### src/rtl/i2s_tdm_tx.sv
// I2S / left-justified TDM master transmitter: a small frame FIFO feeding an
// MSB-first serialiser that drives i2s_sclk, i2s_lrclk and i2s_dout.
module i2s_tdm_tx #(
  parameter int WIDTH      = 16,
  parameter int SLOT       = 32,
  parameter int CHANNELS   = 2,
  parameter int DIV        = 4,
  parameter int FIFO_DEPTH = 4
) (
  input  logic                         sys_clk,
  input  logic                         sys_rst_n,
  input  logic                         enable,
  input  logic                         cfg_lj,
  input  logic [CHANNELS*WIDTH-1:0]    in_data,
  input  logic                         in_valid,
  output logic                         in_ready,
  output logic                         i2s_sclk,
  output logic                         i2s_lrclk,
  output logic                         i2s_dout,
  output logic                         underrun
);

  localparam int FRAME_W = CHANNELS * WIDTH;
  localparam int AW      = $clog2(FIFO_DEPTH);
  localparam int DW      = (DIV > 1) ? $clog2(DIV) : 1;
  localparam int SW      = $clog2(CHANNELS);
  localparam int KW      = (SLOT > 1) ? $clog2(SLOT) : 1;

  localparam logic [DW-1:0] DIV_LAST = DW'(DIV - 1);
  localparam logic [SW-1:0] CH_LAST  = SW'(CHANNELS - 1);
  localparam logic [KW-1:0] BIT_LAST = KW'(SLOT - 1);
  localparam logic [AW:0]   FULL_CNT = (AW + 1)'(FIFO_DEPTH);

  // Handshake: a frame transfers on a sys_clk edge where in_valid && in_ready;
  // in_ready depends only on the stored count, never on in_valid or a pop.
  logic [FRAME_W-1:0] mem [FIFO_DEPTH];
  logic [AW-1:0]      wr_ptr, rd_ptr;
  logic [AW:0]        count;

  logic [DW-1:0]      div_cnt;
  logic               started;
  logic [SW-1:0]      slot_idx;
  logic [KW-1:0]      bit_idx;
  logic [FRAME_W-1:0] frame_q;
  logic               lj_q;

  logic               wrap, fall_evt, frame_start, fifo_empty, push, pop;
  logic [SW-1:0]      slot_nxt;
  logic [KW-1:0]      bit_nxt;
  logic [FRAME_W-1:0] src_frame, shifted;
  logic               src_lj, carry_bit, use_sample, fixed_bit, dout_nxt, lrclk_nxt;
  int                 sel_idx;

  assign in_ready   = (count != FULL_CNT);
  assign fifo_empty = (count == '0);
  assign push       = in_valid && in_ready;
  assign wrap       = enable && (div_cnt == DIV_LAST);
  // The first wrap after enable acts as a falling edge with sclk held low,
  // so bit 0 is on the bus a full half-period before the first rising edge.
  assign fall_evt    = wrap && (!started || i2s_sclk);
  assign frame_start = fall_evt && (!started || (slot_idx == CH_LAST && bit_idx == BIT_LAST));
  assign pop         = frame_start && !fifo_empty;

  always_comb begin
    slot_nxt = slot_idx;
    bit_nxt  = bit_idx;
    if (frame_start) begin
      slot_nxt = '0;
      bit_nxt  = '0;
    end else if (bit_idx == BIT_LAST) begin
      slot_nxt = slot_idx + 1'b1;
      bit_nxt  = '0;
    end else begin
      bit_nxt = bit_idx + 1'b1;
    end
  end

  always_comb begin
    src_frame = frame_q;
    src_lj    = lj_q;
    if (frame_start) begin
      src_frame = fifo_empty ? '0 : mem[rd_ptr];
      src_lj    = cfg_lj;
    end
    // Last channel's LSB of the outgoing I2S frame, delayed into the next frame.
    carry_bit  = (SLOT == WIDTH) && started && !lj_q && frame_q[FRAME_W-WIDTH];
    use_sample = 1'b0;
    fixed_bit  = 1'b0;
    sel_idx    = 0;
    if (src_lj) begin
      if (int'(bit_nxt) < WIDTH) begin
        use_sample = 1'b1;
        sel_idx    = int'(slot_nxt) * WIDTH + WIDTH - 1 - int'(bit_nxt);
      end
    end else if (bit_nxt == '0) begin
      if (slot_nxt == '0) begin
        fixed_bit = carry_bit;
      end else if (SLOT == WIDTH) begin
        use_sample = 1'b1;
        sel_idx    = (int'(slot_nxt) - 1) * WIDTH;
      end
    end else if (int'(bit_nxt) <= WIDTH) begin
      use_sample = 1'b1;
      sel_idx    = int'(slot_nxt) * WIDTH + WIDTH - int'(bit_nxt);
    end
    shifted   = src_frame >> sel_idx;
    dout_nxt  = use_sample ? shifted[0] : fixed_bit;
    lrclk_nxt = (int'(slot_nxt) >= CHANNELS / 2);
  end

  always_ff @(posedge sys_clk) begin
    if (push) mem[wr_ptr] <= in_data;
  end

  always_ff @(posedge sys_clk or negedge sys_rst_n) begin
    if (!sys_rst_n) begin
      wr_ptr <= '0;
      rd_ptr <= '0;
      count  <= '0;
    end else begin
      if (push) wr_ptr <= wr_ptr + 1'b1;
      if (pop)  rd_ptr <= rd_ptr + 1'b1;
      case ({push, pop})
        2'b10:   count <= count + 1'b1;
        2'b01:   count <= count - 1'b1;
        default: count <= count;
      endcase
    end
  end

  always_ff @(posedge sys_clk or negedge sys_rst_n) begin
    if (!sys_rst_n) begin
      div_cnt   <= '0;
      started   <= 1'b0;
      slot_idx  <= '0;
      bit_idx   <= '0;
      frame_q   <= '0;
      lj_q      <= 1'b0;
      i2s_sclk  <= 1'b0;
      i2s_lrclk <= 1'b0;
      i2s_dout  <= 1'b0;
      underrun  <= 1'b0;
    end else if (!enable) begin
      div_cnt   <= '0;
      started   <= 1'b0;
      slot_idx  <= '0;
      bit_idx   <= '0;
      frame_q   <= '0;
      lj_q      <= 1'b0;
      i2s_sclk  <= 1'b0;
      i2s_lrclk <= 1'b0;
      i2s_dout  <= 1'b0;
      underrun  <= 1'b0;
    end else begin
      underrun <= frame_start && fifo_empty;
      if (wrap) begin
        div_cnt <= '0;
        if (started) i2s_sclk <= ~i2s_sclk;
        if (fall_evt) begin
          started   <= 1'b1;
          slot_idx  <= slot_nxt;
          bit_idx   <= bit_nxt;
          i2s_lrclk <= lrclk_nxt;
          i2s_dout  <= dout_nxt;
          frame_q   <= src_frame;
          lj_q      <= src_lj;
        end
      end else begin
        div_cnt <= div_cnt + 1'b1;
      end
    end
  end

endmodule

### config.mk
export PLATFORM = ihp-sg13g2
export DESIGN_NAME = i2s_tdm_tx
export DESIGN_NICKNAME = d
export VERILOG_FILES = /design/src/rtl/i2s_tdm_tx.sv
export SDC_FILE = /design/constraint.sdc
export NUM_CORES = 1
export LEC_CHECK = 0
export CORE_ASPECT_RATIO = 2
export CORE_UTILIZATION = 54
export CTS_CLUSTER_DIAMETER = 80
export DETAILED_ROUTE_END_ITERATION = 6
export DONT_BUFFER_PORTS = 1
export PLACE_DENSITY = 0.73
export RECOVER_POWER = 100
export SLEW_MARGIN = 20
export SYNTH_ARGS = -nofsm -noshare
export SYNTH_HDL_FRONTEND = slang
export SYNTH_SLANG_ARGS = --single-unit
export TNS_END_PERCENT = 100
### constraint.sdc
create_clock -name sys_clk -period 4.7 [get_ports sys_clk]
set_clock_uncertainty 0.1 [all_clocks]
set_input_delay 0.47 -clock sys_clk [delete_from_list [all_inputs] [get_ports sys_clk]]
set_output_delay 0.47 -clock sys_clk [all_outputs]
set_load 0.05 [all_outputs]
Word level (Yosys, flattened, before mapping) --
Memory sizes are Yosys's and may differ from the RTL's. Cells that the tools add are included.
Storage, ports and cells: register bits 53, bits in writable memories 128, input bits 37, logic and storage cells 100, memories kept 1
Memory list:
- mem | words 4, width 32, rd ports 1, clocked after Yosys merged registers in 0, write ports 1, line 36 | logic [FRAME_W-1:0] mem [FIFO_DEPTH];
Cells by class: add/subtract/negate cells 11, magnitude comparators 3, equal/unequal tests 8, shift operators 1, mux-type cells 46, bitwise operators 1, reduce and logical (&&, ||, !) cells 16
Operators by type and width (number):
- two-way mux 32 bit | 9
- right shift 32 x 32 -> 1 bit | 1
- subtractor 32 x 2 -> 32 bit (second input constant) | 1
- subtractor 32 x 6 -> 32 bit | 1
- two-way mux 1 bit | 29
- two-way mux 5 bit | 5
- logical AND 1 bit | 7
- subtractor 6 x 5 -> 7 bit | 1
- adder 2 x 1 -> 2 bit (second input constant) | 3
- adder 5 x 5 -> 6 bit (second input constant) | 1
- inequality test 2 x 1 -> 1 bit (second input constant) | 3
- one-hot mux 3 bit (2 select lines) | 1
- adder 5 x 1 -> 5 bit (second input constant) | 1
- equality test 5 bit (second input constant) | 1
- <= comparator 5 bit (second input constant) | 1
- zero test 5 bit | 1
- < comparator 5 bit (second input constant) | 1
- equality test 2 bit (second input constant) | 2
- two-way mux 2 bit | 2
- AND reduction 2 bit | 2
- adder 3 x 1 -> 3 bit (second input constant) | 1
- zero test 3 bit | 1
- inequality test 3 bit (second input constant) | 1
- subtractor 3 x 1 -> 3 bit (second input constant) | 1
- 7 further kinds | 9

Logic depth before layout (Yosys ltp) --
Gate-level depths: netlist of run 1.
depth after elaboration 15, mapped depth 15, mapped depth without buffers 9

Worst setup path after synthesis of run 1 --
OpenSTA, ideal clock, no wires.
path kind in2reg, start point in enable, end point reg i2s_dout, library setup time 0.140 ns, arrival time 1.893 ns, required time 4.460 ns, slack 2.567 ns, cell stages on the path 13, path buffers 4, cells stage by stage buf_16 > and3_1 > buf_4 > and2_1 > buf_4 > a21oi_2 > o21ai_1 > and2_1 > buf_8 > mux4_1 > a22oi_1 > nand3_1 > a221oi_1
On the way: cells in the longest elaborated chain, start to end 14
Ends and longest elaborated chain:
- start: declaration | line 12 | input logic enable,
- logical AND 1 bit | line 57 | assign wrap = enable && (div_cnt == DIV_LAST);
- logical AND 1 bit | line 60 | assign fall_evt = wrap && (!started || i2s_sclk);
- logical AND 1 bit | line 61 | assign frame_start = fall_evt && (!started || (slot_idx == CH_LAST && bit_idx == BIT_LAST));
- two-way mux 1 bit | line 67 | if (frame_start) begin
- adder 5 x 5 -> 6 bit | line 93, 104
- subtractor 32 x 2 -> 32 bit or subtractor 6 x 5 -> 7 bit (tied branches) | line 93, 104
- subtractor 32 x 6 -> 32 bit or two-way mux 32 bit (tied branches) | line 93, 102
- two-way mux 32 bit, on equally long branches | line 91, 95
- two-way mux 32 bit | line 90 | if (src_lj) begin
- right shift 32 x 32 -> 1 bit | line 106 | shifted = src_frame >> sel_idx;
- two-way mux 1 bit | line 107 | dout_nxt = use_sample ? shifted[0] : fixed_bit;
- two-way mux 1 bit | line 159 | if (fall_evt) begin
- two-way mux 1 bit | line 156 | if (wrap) begin
- two-way mux 1 bit | line 143 | end else if (!enable) begin
- end signal: assignment | line 164 | i2s_dout <= dout_nxt;
- end: declaration | line 19 | output logic i2s_dout,
Parallel ways exist; a longest one is shown, timed or not. The select of a mux whose other input is x is not followed. A chain may end at the register's enable or synchronous reset.

Final worst setup path of run 1 --
start point reg count[0], end point mem mem[0][7] (netlist bit)
On the way: cells in the longest elaborated chain, start to end 4
Ends and longest elaborated chain:
- start: declaration | line 38 | logic [AW:0] count;
- start signal: assignment | line 124 | 2'b10: count <= count + 1'b1;
- start signal: assignment | line 125 | 2'b01: count <= count - 1'b1;
- start signal: assignment | line 126 | default: count <= count;
- inequality test 3 bit | line 54 | assign in_ready = (count != FULL_CNT);
- via in_ready | line 16 | output logic in_ready,
- logical AND 1 bit | line 56 | assign push = in_valid && in_ready;
- two-way mux 1 bit | line 112 | if (push) mem[wr_ptr] <= in_data;
- two-way mux 1 bit (implied by the code) | line 112
- end: declaration | line 36
The timed path passes the listed nets, and every way through them passes these cells.

==> results, run 1 <==
- The worst reg-to-reg setup slack is 2.10 ns.
- 42 I/O pins were placed.
- The clock latency on the worst-skew pair is 0.38 ns.
- The number of global-route vias before repair is 5,889.
- In this run the tightest slew margin relative to its limit is 0.755.
- Fill cells in the final layout number 1,322.
- The number of detailed-routing iterations run before antenna repair is 4.
- For this run the aggregate overflow at the end of global routing stands at 0.
- Summed over all failing endpoints, the final setup total negative slack is 0 ns.
- The cell sitting at the root of the clock tree is a buf_8.
- The smallest clock period supported by the final layout is computed as 2.60 ns.
- The CTS tree is built.
- The most frequently used cell type in the post-synthesis netlist is dfrbpq_1.
- The kind of critical path is register to register.
- Along the worst path, the maximum fanout reaches 8.
- The final-stage net count is 891.
- The commonest register cell after synthesis is dfrbpq_1.
- Across the VDD grid, the largest voltage drop is 3200 uV.
- The die is 277 um tall.
- In the final layout, the share of cells above drive strength 1 is 0.0602.
- The number of gates resized after CTS was 0.
- Together, buffers and inverters on the worst path number 4.
- The final weighted congestion in routability-driven placement is 0.526.
- The final reports fail on max-fanout violations.
- The x dimension of the die is 156 um.
- The flow inserted 0 tap cells.
- Setup violations remaining at the end of the flow were counted as 0.
- At the pin with the least slew margin, the transition time is 0.615 ns.
- The worst setup path is captured at a register.
- Traced cell by cell, the critical path runs through nor2_1 -> nand2_1 -> and2_1 -> inv_1 -> nor3_1 -> buf_1 -> buf_1 -> buf_1 -> mux2_1.
- The number of diodes added for antenna fixing is 0.
- The number of antenna violations at the first check in global routing is 0.
- The portion of the clock cycle consumed by the worst path in the final layout is 0.553.
- The clock transition at the registers of the reported paths is 0.03 ns.
- TritonCTS created 49 clock buffers.
- After layout, the design draws a total of 5880 uW.
- For this run, the register share of the synthesized area comes to 0.557.
- Ranked by total cell area, the synthesized netlist is headed by dfrbpq_1, mux2_1, mux4_1.
- The number of hold violations in the final report came to 0.
- The flow ran to the end, but the final reports show violations.
- Dividing the detail-routed wire length by the instance count gives 31.0 um.
- The number of setup buffers added after CTS is 0.
- The count of warnings emitted by yosys is 1.
- The count of state elements after synthesis is 180.
- The total via count after detailed routing is 5,652.
- Once detailed placement completed, the half-perimeter wirelength came to 20.1 mm.
- The required time at the endpoint of the critical path is 4.86 ns.
- The antenna violation net count after detailed routing is 0.
- The overall die area is 43,200 um2.
- The overall global routing resource usage is 0.0862.
- Input and output buffers added on the ports amount to 0.
- No sink is reached through more buffers than the 3 on the longest clock path.
- The core region is 28,700 um2.
- The stage delay of the slowest cell on the critical path is 0.48 ns.
- Setup repair after global routing left no endpoint under its margin.
- The post-synthesis instance area is 15,800 um2.
- For this run, the top clock speed supported by timing is 0.384 GHz.
- The dominant cell type by area after synthesis is dfrbpq_1.
- The worst slack on hold paths is 0.0881 ns.
- Counting distinct cell types in the post-synthesis netlist gives 34.
- Excluding fillers, the count of instances in the completed layout stands at 864.
- The first global-routing pass estimated 42.3 mm of wire.
- A synthesized cell averages 23.1 um2.
- The slowest stage of the critical path belongs to the cell nor3_1.
- For this run, design rule violations remaining after detail routing come to 0.
- The number of design-rule violations left by the first detailed-router iteration is 292.
- In the synthesized netlist, the cells that appear most often are dfrbpq_1, mux2_1, nand3_1.
- The tool flagged a number of max-cap violations equal to 0.
- Synthesis produced a netlist whose cell count is 684.
- Including well taps, the total number of placed cells is 803.
- STA classifies the critical path startpoint as a register.
- The H-tree depth reported by CTS is 5.
- The number of max-fanout violations in the final report is 1.
- The share of synthesized area in the top cell type comes to 0.557.
- The routed design has 26.8 mm of wire.
- The power density over the cells is 325 nW/um2.
- Entering global routing, the biggest net connects 53 pins.
- The kind of cell adding the most delay to the critical path is simple AND/OR/NAND/NOR gates.
- The via-per-instance ratio is 6.54.
- The synthesis-to-layout area growth is 14.3%.
- The leakage power figure is 0.792 uW.
- The clock sink total is 180.
- STA puts the critical path data arrival time at 2.76 ns.
- For this configuration, the core starts out at a cell density of 0.551.
- The class of the tightest hold or removal check is primary input to register.
- The count of final max-slew check failures is 0.
- The quantity of hold-fixing buffers added after cts is 0.
- The most used cell along the critical path is buf_1.
- The cell row count is 63.
==> metrics by stage <==
stage | util | area (um2) | worst slack (ns)
2_1_floorplan | - | 16700 | 2.57
3_3_place_gp | 0.576 | 16500 | 2.24
3_5_place_dp | 0.576 | 16500 | 2.14
4_1_cts | 0.630 | 18100 | 2.17
5_1_grt | 0.630 | 18100 | 1.91
6_report | 0.630 | 18100 | 2.10
==> placed cells by master, fill, tap and decap left out, types with 18 or more instances in the layout <==
master and n:
a21oi_1 18, mux2_1 135, buf_1 55, inv_1 28, mux4_1 35, nand2_1 42
buf_8 33, nand3_1 52, tiehi 128, dfrbpq_1 180, o21ai_1 35
==> area by class of cell <==
| cell class | count | area [um2] | share of cell area |
|---|---|---|---|
| sequential | 180 | 8820 | 0.488 |
| multi-input combinational | 423 | 6270 | 0.347 |
| clock buffer | 49 | 1500 | 0.0832 |
| tie | 128 | 929 | 0.0514 |
| timing repair buffer | 55 | 399 | 0.0221 |
| inverter | 17 | 94.3 | 0.00522 |
| clock inverter | 12 | 65.3 | 0.00361 |
==> cell families after synthesis <==
| kind of cell | count (synthesis) | share of synthesized area |
|---|---|---|
| DFF | 180 | 0.557 |
| muxes | 170 | 0.239 |
| and+or+nand+nor | 155 | 0.0885 |
| AOI/OAI and AO/OA | 85 | 0.0568 |
| buffers and inverters | 80 | 0.0458 |
| xor gates and xnor gates | 13 | 0.0119 |
| other | 1 | 0.000459 |
==> sequential cells by signal, indices dropped and copies added, names as in the netlist <==
| name | flops |
|---|---|
| started | 1 |
| mem | 128 |
| lj_q | 1 |
| frame_q | 32 |
| div_cnt | 2 |
| i2s_sclk | 1 |
| underrun | 1 |
| i2s_lrclk | 1 |
| bit_idx | 5 |
| rd_ptr | 2 |
| i2s_dout | 1 |
| count | 3 |
| wr_ptr | 2 |
==> where the power goes <==
group	switching (uW)	internal, uW
sequential	243	2900
combinational	461	769
clock	486	1020
==> per-layer routing <==
layer / GRT usage / routed length [um]
Metal5: 0 / 0
Metal2: 0.235 / 15600
Metal3: 0.116 / 9990
Metal4: 0.00627 / 1130
==> worst register-to-register path, stage by stage (launching register included) <==
cell and delay (ns):
dfrbpq_1 0.26, nor2_1 0.09, nand2_1 0.21, and2_1 0.25, inv_1 0.06, nor3_1 0.48
buf_1 0.34, buf_1 0.28, buf_1 0.22, mux2_1 0.20
==> path summary, 6_finish.rpt <==
| check | startpoint | end | depth (start not counted) |
|---|---|---|---|
| setup / recovery | count[0] | mem[0][7] | 9 |
| hold reg to reg | frame_q[0] | frame_q[0] | 2 |
| setup reg to reg | count[0] | mem[0][7] | 9 |
| hold / removal | enable | div_cnt[1] | 1 |
| min in group asynchronous | sys_rst_n | i2s_sclk | 0 |
| max in group asynchronous | sys_rst_n | frame_q[27] | 0 |
Note: power is estimated with default switching activity, not from simulation.
==> inputs of run 2 (changes only) <==
--- a/config.mk
+++ b/config.mk
@@ -5,6 +5,7 @@
 export SDC_FILE = /design/constraint.sdc
 export NUM_CORES = 1
 export LEC_CHECK = 0
+export ABC_AREA = 1
 export CORE_ASPECT_RATIO = 2
 export CORE_UTILIZATION = 54
 export CTS_CLUSTER_DIAMETER = 80
==> constraint.sdc (replaced) <==
create_clock -name sys_clk -period 2.5 [get_ports sys_clk]
set_clock_uncertainty 0.1 [all_clocks]
set_input_delay 0.25 -clock sys_clk [delete_from_list [all_inputs] [get_ports sys_clk]]
set_output_delay 0.25 -clock sys_clk [all_outputs]
set_load 0.05 [all_outputs]
==> run 2 against run 1 <==
Against the previous run:
- the flow still finishes with violations (max-fanout violations)
- via count is 32% higher
- synthesized cell count is 43% higher
- global-route usage is 0.87 points higher
- area after synthesis is 2.0% lower
- die area is 1.6% lower
- total power is 82% higher
- cell count is 44% higher
- clock-buffer cell count stayed put
- sequential cell count stayed put
- non-clock buffer count is 93 higher
- critical path type is now primary input to register
- largest power group unchanged
==> results, run 2 <==
- The area inside the core boundary came to 28,500 um2 (was 28,700 um2).
- Run status: finished, violations left (unchanged).
- The pin count of the biggest net entering global routing came to 53 (unchanged).
- The number of max-fanout violations in the final report came to 1 (unchanged).
- Most frequent cells after synthesis: nand2_1, dfrbpq_1, o21ai_1 (was dfrbpq_1, mux2_1, nand3_1).
- The post-synthesis cell count is 981 (was 684).
- The most used cell along the critical path was nand3_1 (was buf_1).
- The number of endpoints failing setup at the final stage came to 0 (unchanged).
- The core occupancy in the finished layout was 0.660 (was 0.630).
- The startpoint of the worst-slack reg-to-reg timing path is bit_idx[1] (was count[0]).
- The cell at the root of the clock tree is buf_8 (unchanged).
- The final-stage net count is 1,275 (was 891).
- The number of antenna violations at the first check in global routing was 0 (unchanged).
- The cell with the largest stage delay on the worst path is dlygate4sd3_1 (was nor3_1).
- The dominant cell type by area after synthesis is dfrbpq_1 (unchanged).
- The max-capacitance violation count is 0 (unchanged).
- The clock transition at the registers of the reported paths is 0.03 ns (about the same).
- The required time at the endpoint of the critical path is 2.66 ns (was 4.86 ns).
- The buffer depth of the longest clock path came to 3 (unchanged).
- The average footprint of a synthesized cell is 15.8 um2 (was 23.1 um2).
- The most frequently used cell type in the post-synthesis netlist was nand2_1 (was dfrbpq_1).
- The well tap count is 0 (unchanged).
- The fill cell instance count of the final layout was 1,432 (was 1,322).
- The H-tree depth reported by CTS is 5 (unchanged).
- The leakage power figure came to 0.715 uW (was 0.792 uW).
- The post-synthesis instance area came to 15,500 um2 (was 15,800 um2).
- The routed length per placed instance is 23.7 um (was 31.0 um).
- The starting density of the core is 0.545 (was 0.551).
- The overall global routing resource usage was 0.0950 (was 0.0862).
- The number of global-route vias before repair was 7,153 (was 5,889).
- The minimum clock period is 2.22 ns.
- The final weighted congestion in routability-driven placement came to 0.484 (was 0.526).
- The stage delay of the slowest cell on the critical path is 0.35 ns (was 0.48 ns).
- The final wirelength came to 29.6 mm (was 26.8 mm).
- Top cells by area, synth: dfrbpq_1, nand2_1, o21ai_1 (was dfrbpq_1, mux2_1, mux4_1).
- The count of warnings emitted by yosys is 1 (unchanged).
- The number of buffers created by CTS is 49 (unchanged).
- The final routed DRC violation total is 0 (unchanged).
- The power density over the cells was 568 nW/um2 (was 325 nW/um2).
- The synthesis-to-layout area growth was 21.1% (was 14.3%).
- The headroom to the max-slew limit is 0.821 (was 0.755).
- Of the available clock period, the critical path in the final layout requires 0.888.
- Violated checks: max-fanout violations (unchanged).
- The sum of negative setup slack was 0 ns (unchanged).
- The kind of critical path is primary input to register (was register to register).
- The cell row count came to 63 (unchanged).
- Setup repair after global routing missed its margin: false (unchanged).
- The unique cell type count in the Yosys netlist came to 26 (was 34).
- The number of hold violations in the final report is 0 (unchanged).
- The number of diodes added for antenna fixing is 0 (unchanged).
- The total Metal4 wirelength after detailed routing came to 1.77 mm (was 1.13 mm).
- Cells traversed along the worst timing path: dlygate4sd3_1 -> buf_1 -> inv_8 -> nor2_2 -> o21ai_1 -> inv_4 -> nand2_2 -> nor2b_1 -> buf_1 -> buf_1 -> a22oi_1 -> nand3_1 -> nand3_1 -> nand3_1 -> nand3_1 -> nand3_1 -> nand3_1 -> nand2_1 (was nor2_1 -> nand2_1 -> and2_1 -> inv_1 -> nor3_1 -> buf_1 -> buf_1 -> buf_1 -> mux2_1).
- The count of port buffers added during placement was 0 (unchanged).
- The transition time of the tightest slew-check pin is 0.448 ns (was 0.615 ns).
- The critical hold path startpoint was cfg_lj (was enable).
- The number of design-rule violations left by the first detailed-router iteration was 400 (was 292).
- The data arrival time of the critical path was 2.38 ns (was 2.76 ns).
- The proportion of netlist area held by the largest area contributor is 0.569 (was 0.557).
- The via-per-instance ratio was 6.00 (was 6.54).
- The number of primary I/O pins is 42 (unchanged).
- The clock latency on the worst-skew pair is 0.37 ns (was 0.38 ns).
- The count of state elements after synthesis is 180 (unchanged).
- The worst setup path startpoint was enable (was count[0]).
- The antenna violation net count after detailed routing is 0 (unchanged).
- The commonest register cell after synthesis is dfrbpq_1 (unchanged).
- The wire length of the first global-routing pass is 46.8 mm (was 42.3 mm).
- The fraction of layout cells with a size suffix above 1 is 0.0561 (was 0.0602).
- The die outline height is 275 um (was 277 um).
- The overall die area is 42,500 um2 (was 43,200 um2).
- The sequential cell area fraction in the yosys report was 0.569 (was 0.557).
- The leftover overflow at the end of global routing is 0 (unchanged).
- The CTS tree is built (unchanged).
- The x dimension of the die was 155 um (was 156 um).
- The number of gates given a new drive strength after cts was 0 (unchanged).
- The largest fanout on the critical path is 8 (unchanged).
- The clock sink total is 180 (unchanged).
- The count of final max-slew check failures is 0 (unchanged).
- The placed instance area came to 16,600 um2 (was 16,500 um2).
- The kind of end point of the critical path is a register (unchanged).
- The post-route cell area is 18,800 um2 (was 18,100 um2).
- The half-perimeter wire length of the detailed placement result is 21.8 mm (was 20.1 mm).
- Highest-count cells in the layout ignoring fill and taps: nand2_1, dfrbpq_1, o21ai_1 (was dfrbpq_1, mux2_1, tiehi).
- The detailed-routing wirelength on Metal2 is 17.0 mm (was 15.6 mm).
- The total via count after detailed routing is 7,485 (was 5,652).
- The number of flip-flops in the largest register is 128 (unchanged).
- The category of the worst setup path launch point was a primary input (was register).
- The top register by number of flip-flops is mem (unchanged).
- The worst-case vdd ir drop is 8810 uV (was 3200 uV).
- The top achievable clock speed is 0.450 GHz.
- Largest registers: mem (128), frame_q (32), bit_idx (5) (unchanged).
- The most frequent standard cell in the layout excluding fill and tap cells is nand2_1 (was dfrbpq_1).
- The class of the tightest hold or removal check is primary input to register (unchanged).
- The sum of Metal3 wire segment lengths after detailed routing was 10.8 mm (was 9.99 mm).
- The number of detailed-routing iterations run before antenna repair is 4 (unchanged).
-- run 2: critical path: cells and delay by family --
| family | cells | cell delay (ns) |
|---|---|---|
| AOI/OAI and AO/OA | 2 | 0.28 |
| and+or+nand+nor | 10 | 0.79 |
| buffers and inverters | 6 | 1.05 |
-- run 2: routing by layer --
| layer | vias up | global-route usage | share of wire |
|---|---|---|---|
| Metal1 | 3810 | - | - |
| Metal2 | 3417 | 0.271 | 0.58 |
| Metal3 | 254 | 0.123 | 0.36 |
| Metal5 | - | 0 | 0.00081 |
| Metal4 | 4 | 0.00125 | 0.060 |
-- run 2: cell type report --
cell class / count / area (um2) / share of cell area
timing repair buffer: 148 / 1410 / 0.0752
inverter: 75 / 432 / 0.0230
clock inverter: 12 / 65.3 / 0.00348
sequential: 180 / 8820 / 0.470
tie: 128 / 929 / 0.0495
multi-input combinational: 656 / 5610 / 0.299
clock buffer: 49 / 1500 / 0.0801
-- run 2: worst paths after layout --
check	endpoint	slack [ns]	cells after the start
max	i2s_dout	0.28	18
min	lj_q	0.07	4
max reg2reg	i2s_dout	0.35	16
min reg2reg	div_cnt[1]	0.18	1
max in group asynchronous	bit_idx[0]	1.12	5
min in group asynchronous	lj_q	0.62	3
-- run 2: stage by stage --
stage / cells / power (uW) / hold slack [ns] / setup WS, ns
5_1_grt: 1248 / 11200 / 0.0479 / 0.0646
6_report: 1248 / 10700 / 0.0744 / 0.279
4_1_cts: 1236 / 10700 / 0.0121 / 0.206
3_5_place_dp: 1140 / 7770 / 0.176 / 0.429
2_1_floorplan: 1108 / 7050 / 0.161 / 0.694
3_3_place_gp: 1140 / 7690 / 0.170 / 0.485
-- run 2: what timing repair did --
item	in CTS	in global routing
hold endpoints to repair	201	0
hold buffers	35	0
setup buffers	0	0
-- run 2: cells by family (layout without fill, tap and decap cells) --
family	Yosys count	count (layout)	synth area share
compound gates	275	275	0.167
xor+xnor	7	7	0.00655
buf+inv	144	284	0.0686
flops	180	180	0.569
other cells	1	128	0.000468
simple gates	374	374	0.189
-- run 2: where the power goes --
part	internal (uW)	total [uW]	switching, uW
registers	5300	5640	340
logic	768	2180	1410
clock network	1910	2850	940
